--- config.mk ---
export PLATFORM = asap7
export DESIGN_NAME = dht11_uart_frame
export DESIGN_NICKNAME = d
export VERILOG_FILES = /design/src/rtl/dht11_uart_frame.sv
export SDC_FILE = /design/constraint.sdc
export NUM_CORES = 1
export LEC_CHECK = 0
export BUFFER_PORTS_ARGS = -buffer_cell BUFx3_ASAP7_75t_R
export CAP_MARGIN = 15
export CORE_MARGIN = 0.75
export CORE_UTILIZATION = 25
export CORNER = TC
export DETAILED_ROUTE_END_ITERATION = 8
export HOLD_SLACK_MARGIN = 2.0
export PLACE_DENSITY_LB_ADDON = 0.05
export SLEW_MARGIN = 0
export SYNTH_ARGS = -nofsm -noshare
export SYNTH_HDL_FRONTEND = slang
export SYNTH_SLANG_ARGS = --single-unit
--- constraint.sdc ---
# times in ps, capacitances in fF
create_clock -name sys_clk -period 475 [get_ports sys_clk]
set_clock_uncertainty 20 [all_clocks]
set_input_delay 95 -clock sys_clk [delete_from_list [all_inputs] [get_ports sys_clk]]
set_output_delay 95 -clock sys_clk [all_outputs]
set_load 2 [all_outputs]
--- src/rtl/dht11_uart_frame.sv ---
// dht11_uart_frame: snapshots DHT11 ASCII digits and streams them as one text
// line ("T=+25.3 H=61.0%\r\n") over a valid/ready byte interface to a UART.
// A frame starts on a start pulse or on the periodic internal timer tick.
//
// Ports:
//   sys_clk, sys_rst_n         clock, asynchronous active-low reset
//   start                      single-cycle frame request
//   sign                       1 = negative temperature
//   temp_d3/d2/d1              temperature tens/units/tenths ASCII digits
//   hum_d3/d2/d1               humidity tens/units/tenths ASCII digits
//   tx_data, tx_valid          byte stream towards UART
//   tx_ready                   UART accepts byte
//   busy                       frame in progress (LOAD..DONE)
//   frame_done                 one-cycle pulse after the last byte is accepted
//
// Optional feature macro FRAME_CHECKSUM_EN: inserts two uppercase hex
// characters (XOR of the 15 body bytes) before CR LF, giving 19 bytes.
module dht11_uart_frame #(
  parameter int unsigned PERIOD_CYC = 50_000_000
) (
  input  logic       sys_clk,
  input  logic       sys_rst_n,
  input  logic       start,
  input  logic       sign,
  input  logic [7:0] temp_d3,
  input  logic [7:0] temp_d2,
  input  logic [7:0] temp_d1,
  input  logic [7:0] hum_d3,
  input  logic [7:0] hum_d2,
  input  logic [7:0] hum_d1,
  output logic [7:0] tx_data,
  output logic       tx_valid,
  input  logic       tx_ready,
  output logic       busy,
  output logic       frame_done
);

  localparam int unsigned IDX_W    = 5;
  localparam int unsigned SNAP_W   = 49;
  localparam int unsigned BODY_LEN = 15;
`ifdef FRAME_CHECKSUM_EN
  localparam int unsigned FRAME_LEN = 19;
`else
  localparam int unsigned FRAME_LEN = 17;
`endif
  localparam logic [IDX_W-1:0] LAST_IDX = IDX_W'(FRAME_LEN - 1);

  typedef enum logic [1:0] {IDLE, LOAD, SEND, DONE} state_t;

  state_t              state_q, state_d;
  logic [IDX_W-1:0]    index_q, index_d;
  logic                pending_q, pending_d;
  logic [SNAP_W-1:0]   snap_q, snap_d;
  logic [7:0]          tx_data_d;
  logic                tx_valid_d, busy_d, frame_done_d;
  logic [31:0]         timer_cnt;
  logic                timer_tick;
  logic                trigger;
  logic [7:0]          body_c  [BODY_LEN];
  logic [7:0]          frame_c [FRAME_LEN];

  // Non-digit characters are replaced by '?'.
  function automatic logic [7:0] digit(input logic [7:0] d);
    return (d >= 8'h30 && d <= 8'h39) ? d : 8'h3F;
  endfunction

  // Free-running period timer; PERIOD_CYC = 0 parks it at zero.
  assign timer_tick = (PERIOD_CYC != 0) && (timer_cnt == 32'(PERIOD_CYC - 1));
  assign trigger    = start | timer_tick;

  always_ff @(posedge sys_clk or negedge sys_rst_n) begin
    if (!sys_rst_n)                         timer_cnt <= '0;
    else if (timer_tick || PERIOD_CYC == 0) timer_cnt <= '0;
    else                                    timer_cnt <= timer_cnt + 32'd1;
  end

  // Text body "T=sTT.T H=HH.H%" built from the snapshot.
  always_comb begin
    body_c[0]  = 8'h54;
    body_c[1]  = 8'h3D;
    body_c[2]  = snap_q[48] ? 8'h2D : 8'h2B;
    body_c[3]  = digit(snap_q[47:40]);
    body_c[4]  = digit(snap_q[39:32]);
    body_c[5]  = 8'h2E;
    body_c[6]  = digit(snap_q[31:24]);
    body_c[7]  = 8'h20;
    body_c[8]  = 8'h48;
    body_c[9]  = 8'h3D;
    body_c[10] = digit(snap_q[23:16]);
    body_c[11] = digit(snap_q[15:8]);
    body_c[12] = 8'h2E;
    body_c[13] = digit(snap_q[7:0]);
    body_c[14] = 8'h25;
  end

`ifdef FRAME_CHECKSUM_EN
  logic [7:0] csum_c;

  function automatic logic [7:0] hex_char(input logic [3:0] n);
    return (n < 4'd10) ? (8'h30 + {4'h0, n}) : (8'h37 + {4'h0, n});
  endfunction

  always_comb begin
    csum_c = '0;
    for (int unsigned i = 0; i < BODY_LEN; i++) csum_c = csum_c ^ body_c[i];
  end
`endif

  // Full frame: body, optional checksum, CR LF.
  always_comb begin
    for (int unsigned i = 0; i < BODY_LEN; i++) frame_c[i] = body_c[i];
`ifdef FRAME_CHECKSUM_EN
    frame_c[BODY_LEN]     = hex_char(csum_c[7:4]);
    frame_c[BODY_LEN + 1] = hex_char(csum_c[3:0]);
`endif
    frame_c[FRAME_LEN - 2] = 8'h0D;
    frame_c[FRAME_LEN - 1] = 8'h0A;
  end

  // Next-state and registered-output logic.
  always_comb begin
    state_d      = state_q;
    index_d      = index_q;
    pending_d    = pending_q;
    snap_d       = snap_q;
    case (state_q)
      IDLE: if (trigger) state_d = LOAD;
      LOAD: begin
        snap_d  = {sign, temp_d3, temp_d2, temp_d1, hum_d3, hum_d2, hum_d1};
        index_d = '0;
        state_d = SEND;
        if (trigger) pending_d = 1'b1;
      end
      SEND: begin
        if (trigger) pending_d = 1'b1;
        if (tx_valid && tx_ready) begin
          if (index_q == LAST_IDX) state_d = DONE;
          else                     index_d = index_q + 5'd1;
        end
      end
      DONE: begin
        // A trigger arriving in DONE is served directly by the next LOAD.
        if (pending_q || trigger) state_d = LOAD;
        else                      state_d = IDLE;
        pending_d = 1'b0;
      end
      default: state_d = IDLE;
    endcase

    busy_d       = (state_d != IDLE);
    tx_valid_d   = (state_d == SEND);
    frame_done_d = (state_d == DONE);
    tx_data_d    = tx_data;
    if (state_d == SEND) tx_data_d = frame_c[index_d];
  end

  always_ff @(posedge sys_clk or negedge sys_rst_n) begin
    if (!sys_rst_n) begin
      state_q    <= IDLE;
      index_q    <= '0;
      pending_q  <= 1'b0;
      snap_q     <= '0;
      tx_data    <= 8'h00;
      tx_valid   <= 1'b0;
      busy       <= 1'b0;
      frame_done <= 1'b0;
    end else begin
      state_q    <= state_d;
      index_q    <= index_d;
      pending_q  <= pending_d;
      snap_q     <= snap_d;
      tx_data    <= tx_data_d;
      tx_valid   <= tx_valid_d;
      busy       <= busy_d;
      frame_done <= frame_done_d;
    end
  end

endmodule

==> results of run 1 <==
==> flip-flops by register name, summed over array words and instances, names as in the netlist <==
name / count
busy: 1
frame_done: 1
index_q: 5
pending_q: 1
snap_q: 49
state_q: 2
timer_cnt: 32
tx_data: 7
tx_valid: 1
==> power by group <==
part / leakage (nW) / switching [mW] / internal (mW) / total (mW)
clock: 2.22 / 0.0886 / 0.0588 / 0.147
sequential: 16.2 / 0.0646 / 0.323 / 0.388
combinational: 40.8 / 0.239 / 0.203 / 0.441
total: 59.2 / 0.392 / 0.585 / 0.977
==> placed cells by master (no fill, tap or decap), types with 7 or more instances in the layout <==
cell type	n
OR4x1	13
AND3x1	35
OR2x2	8
OAI21x1	11
OA21x2	16
AO32x1	9
OR3x1	18
DFFASRHQNx1	99
AND2x2	19
XOR2x2	14
NOR2x1	39
TIEHIx1	99
BUFx4	9
AO21x1	56
AND4x1	13
INVx1	48
BUFx3	76
NAND2x1	16
OA211x2	7
==> cells in the mapped netlist (3+ instances only) <==
cell type	count
OR2x2	8
XOR2x2	14
XNOR2x2	5
INVx1	48
OR3x1	18
BUFx2	19
AO21x1	56
AO32x1	9
NAND2x1	16
AOI21x1	3
AND2x2	19
OR5x1	5
OAI21x1	11
OA21x2	16
AND3x1	35
DFFASRHQNx1	99
OR4x1	13
AOI221x1	3
OA211x2	7
AND5x1	5
AND4x1	13
NOR2x1	39
==> through the flow <==
step                      util [%]  hold WS [ps]  worst slack, ps  std cells  power [mW]
after floorplan                  -          35.2             11.9        577       0.749
after global placement        30.2          37.6             28.5        757       0.840
after detailed placement      30.2          38.2             24.1        757       0.839
after CTS                     30.8          17.7             17.2        773       0.987
after global routing          30.8          14.5             5.60        773        1.02
final                         30.8          17.5             17.5        773       0.977
==> routing by layer <==
layer	up-vias	global-route usage [%]	routed length, um
M3	210	12.8	864
M5	0	1.86	59
M2	2964	14.1	704
M4	60	1.54	89
M6	0	0	0
M7	-	0	0
M1	1895	-	-
==> critical path, delay by kind of cell (launching register included) <==
kind,cells,cell delay (ps)
and+or+nand+nor,7,311
DFF,1,73
xor gates and xnor gates,1,35
==> layout make-up <==
cell class	count	share of cell area [%]
Sequential cell	99	42.8
Multi-Input combinational cell	307	35.8
Timing Repair Buffer	77	7.75
Tie cell	100	4.99
Tap cell	124	4.13
Inverter	50	2.53
Clock buffer	12	1.60
Clock inverter	4	0.433
==> worst max-delay path by stage <==
stage,cells after the start,endpoint
after floorplan,8,timer_cnt[28]$_DFF_PN0_
after global placement,8,timer_cnt[28]$_DFF_PN0_
after detailed placement,8,timer_cnt[28]$_DFF_PN0_
after CTS,8,timer_cnt[28]$_DFF_PN0_
after global routing,8,timer_cnt[28]$_DFF_PN0_
final,8,timer_cnt[28]$_DFF_PN0_
==> kinds of logic (layout without fill, tap and decap cells) <==
logic type	count (synthesis)	count (layout)	synth area share, %
simple gates	173	173	21.9
compound gates	115	115	17.0
flops	99	99	51.6
buf+inv	71	143	5.19
xor+xnor	19	19	4.19
other cells	2	100	0.120
==> flow_metrics.tcl, run 1 <==
set metrics [dict create \
    fmax_ghz 2.19 \
    synthArstFlopShare_pct 100 \
    overflow 0 \
    area_growth_pct 20.5 \
    insertedDiodeCount 0 \
    cts_buffer_depth 2 \
    avgRoutedWirePerCell_um 2.22 \
    cts_root_buf "BUFx4" \
    period_needed_ps 457 \
    reg2reg_from "timer_cnt[2]$_DFF_PN0_" \
    synth_top_area_share_pct 51.6 \
    layout.nets 697 \
    synthCells 479 \
    ys_ff_latch 99 \
    initial_core_util_pct 25.5 \
    ir_drop_v 0.00250 \
    cp-startpoint "timer_cnt[2]$_DFF_PN0_" \
    outcome "complete, no violations" \
    crit_type "reg -> reg" \
    via_per_inst 6.64 \
    max_stage_delay_ps 73 \
    placed_area_um2 85.9 \
    die_h_um 18.6 \
    r2r_slack_ps 18 \
    r2r-end "timer_cnt[28]$_DFF_PN0_" \
    die_x_um 18.6 \
    die_area_um2 344 \
    grt_pass1_vias 4894 \
    tightest_slew_ps 208 \
    cellPowerDensity_mw_per_mm2 11100 \
    numCtsBuffers 9 \
    rsz0062_at_grt "no" \
    drtIter0Drc 84 \
    critical-path-slowest-cell "DFFASRHQNx1" \
    place_hpwl_um 1260 \
    ioPinCount 64 \
    cts_tree "done" \
    drv_slew 0 \
    port_buffers 62 \
    ctsResizeCount 0 \
    first_pass_iters 3 \
    yosys_warnings 1 \
    cts_hold_buffers 0 \
    ys_seq_area_share_pct 51.6 \
    detail-route-antenna-nets 0 \
    relSlewSlack_pct 34.9 \
    crit_fanout 5 \
    setup_viol 0 \
    nFillCells 1362 \
    grt_max_degree 63 \
    multi_input_area_um2 31.3 \
    synth_cell_types 34 \
    wl_um 1720 \
    grt_usage_pct 6.21 \
    synth_ff_type "DFFASRHQNx1" \
    required_ps 506 \
    route.detailed.drc 0 \
    critPathLaunchType "flop" \
    gp_congestion 0.508 \
    cts_sinks 99 \
    endpoint_kind "flop" \
    cp_common_cell "OR3x1" \
    worstPathCellList "OR5x1 > OR3x1 > OR3x1 > OR5x1 > OR2x2 > OR3x1 > OR4x1 > XOR2x2" \
    htree_levels 3 \
    worstPathArrival_ps 488 \
    ff2ff_path_depth 8 \
    drive_above_1_share_pct 25.9 \
    postCtsSetupRepairBufs 0 \
    fin_tns_setup_ps 0 \
    grt_pass1_wl_um 2640 \
    drv_cap 0 \
    period_share_pct 96.3 \
    min_path_type "in -> async" \
    synth.cell_area_um2 72.7 \
    final-hold-violation-count 0 \
    final-seq-area_um2 37.5 \
    netlist_top_cells_area "DFFASRHQNx1, AO21x1, NOR2x1, AND3x1, XOR2x2" \
    dr_total_vias 5129 \
    clk_pin_slew_worst_paths_ps 30 \
    synth.largest_area_cell "DFFASRHQNx1" \
    core-area_um2 285 \
    rows 62 \
    syn_area_per_cell_um2 0.152 \
    clk_latency_ps 68 \
    stdcell_area_um2 87.6 \
    p_leak_nw 59.2 \
]
No activity file was read; power rests on OpenSTA's default activity.
==> inputs of run 2 (changes only) <==
REMOVE_ABC_BUFFERS = 1   (was default)
==> run 2 against run 1 <==
Net effect: cell count shrank 0.13%; utilization fell by 0.082 points; via count shrank 0.43%.
==> flow_metrics.tcl, run 2 (same netlist as run 1, synthesis figures left out) <==
set metrics [dict create \
    finalPower_mw 0.966 \
    final-hold-violation-count 0 \
    grt_busiest_layer "M2" \
    cts_tree "done" \
    setup_viol 0 \
    insertedDiodeCount 0 \
    required_ps 507 \
    grt_max_degree 63 \
    grt_use_m2_pct 15.3 \
    route.detailed.drc 0 \
    place_hpwl_um 1220 \
    cts_buffer_depth 2 \
    htree_levels 3 \
    grt_use_m3_pct 11.4 \
    timing.hold.ws_ps 20.9 \
    setup_ws_ps 20.4 \
    critical-path-slowest-cell "DFFASRHQNx1" \
    cp_top_family "simple AND/OR/NAND/NOR gates" \
    max_stage_delay_ps 72 \
    largest_reg_flops 49 \
    postCtsSetupRepairBufs 0 \
    endpoint_kind "flop" \
    overflow 0 \
    cp_common_cell "OR3x1" \
    die_area_um2 344 \
    clk_pin_slew_worst_paths_ps 31 \
    clk_latency_ps 68 \
    area_growth_pct 20.2 \
    port_buffers 62 \
    cts_root_buf "BUFx4" \
    cts_hold_buffers 0 \
    relSlewSlack_pct 24.3 \
    die_h_um 18.6 \
    wl_um 1690 \
    cellPowerDensity_mw_per_mm2 11100 \
    rsz0062_at_grt "no" \
    ir_drop_v 0.00262 \
    min_path_type "in -> reg" \
    via_per_inst 6.62 \
    ioPinCount 64 \
    dr_total_vias 5107 \
    layout.nets 696 \
    gp_congestion 0.545 \
    avgRoutedWirePerCell_um 2.19 \
    worstPathArrival_ps 486 \
    grt_usage_pct 6.09 \
    die_x_um 18.6 \
    crit_fanout 5 \
    fmax_ghz 2.20 \
    initial_core_util_pct 25.5 \
    period_needed_ps 455 \
    ctsResizeCount 0 \
    crit_type "reg -> reg" \
    drv_slew 0 \
    drv_cap 0 \
    drtIter0Drc 105 \
    detail-route-antenna-nets 0 \
    worstPathCellList "OR5x1 > OR3x1 > OR3x1 > OR5x1 > OR2x2 > OR3x1 > OR4x1 > XOR2x2" \
    final_cell_mix "DFFASRHQNx1, TIEHIx1, BUFx3" \
    p_leak_nw 58.7 \
    largest_register "snap_q" \
    tightest_slew_ps 242 \
    rows 62 \
    period_share_pct 95.7 \
    post-route-util_pct 30.7 \
    cts_sinks 99 \
    core-area_um2 285 \
    worstPathBufferInverterCount 0 \
    numCtsBuffers 9 \
    grt_pass1_vias 4749 \
    first_pass_iters 2 \
    m4_usage_pct 1.29 \
    drive_above_1_share_pct 25.8 \
    critPathLaunchType "flop" \
    top_regs "snap_q: 49 flops, timer_cnt: 32 flops, tx_data: 7 flops" \
    dp_slack_ps 24.6 \
    outcome "complete, no violations" \
    grt_pass1_wl_um 2590 \
]
run 2: layout make-up:
class                      instances  area (um2)
multi-input combinational        307        31.3
tie                              100        4.37
clock buffer                      11        1.20
sequential                        99        37.5
clock inverter                     5       0.437
timing repair buffer              76        6.71
fill                            1365         197
inverter                          50        2.22
tap                              124        3.62
run 2: path summary, 6_finish.rpt:
| check | start | to | slack, ps | cells after the start |
|---|---|---|---|---|
| min in group asynchronous | sys_rst_n | snap_q[20]$_DFFE_PN0P_ | 26 | 1 |
| max in group asynchronous | sys_rst_n | timer_cnt[2]$_DFF_PN0_ | 292 | 2 |
| setup / recovery | timer_cnt[2]$_DFF_PN0_ | timer_cnt[28]$_DFF_PN0_ | 20 | 8 |
| hold reg to reg | pending_q$_DFFE_PN0P_ | pending_q$_DFFE_PN0P_ | 41 | 1 |
| setup reg to reg | timer_cnt[2]$_DFF_PN0_ | timer_cnt[28]$_DFF_PN0_ | 20 | 8 |
| hold / removal | hum_d1[6] | snap_q[6]$_DFFE_PN0P_ | 21 | 2 |
run 2: metrics by stage:
| stage | instances | TNS, ps | area, um2 |
|---|---|---|---|
| after detailed placement | 756 | 0 | 85.8 |
| after CTS | 772 | 0 | 87.4 |
| after global placement | 756 | 0 | 85.8 |
| after global routing | 772 | 0 | 87.4 |
| after floorplan | 556 | -534 | 75.5 |
| final | 772 | 0 | 87.4 |
run 2: metal layers:
metal | vias up | routed length (um)
M2 | 2960 | 770
M6 | 0 | 0
M1 | 1893 | -
M7 | - | 0
M4 | 45 | 88
M3 | 209 | 780
M5 | 0 | 53
run 2: power by group:
part | internal, mW | switching (mW) | total [mW]
Clock | 0.0507 | 0.0879 | 0.139
Combinational | 0.204 | 0.235 | 0.440
Sequential | 0.323 | 0.0645 | 0.388
Total | 0.578 | 0.388 | 0.966
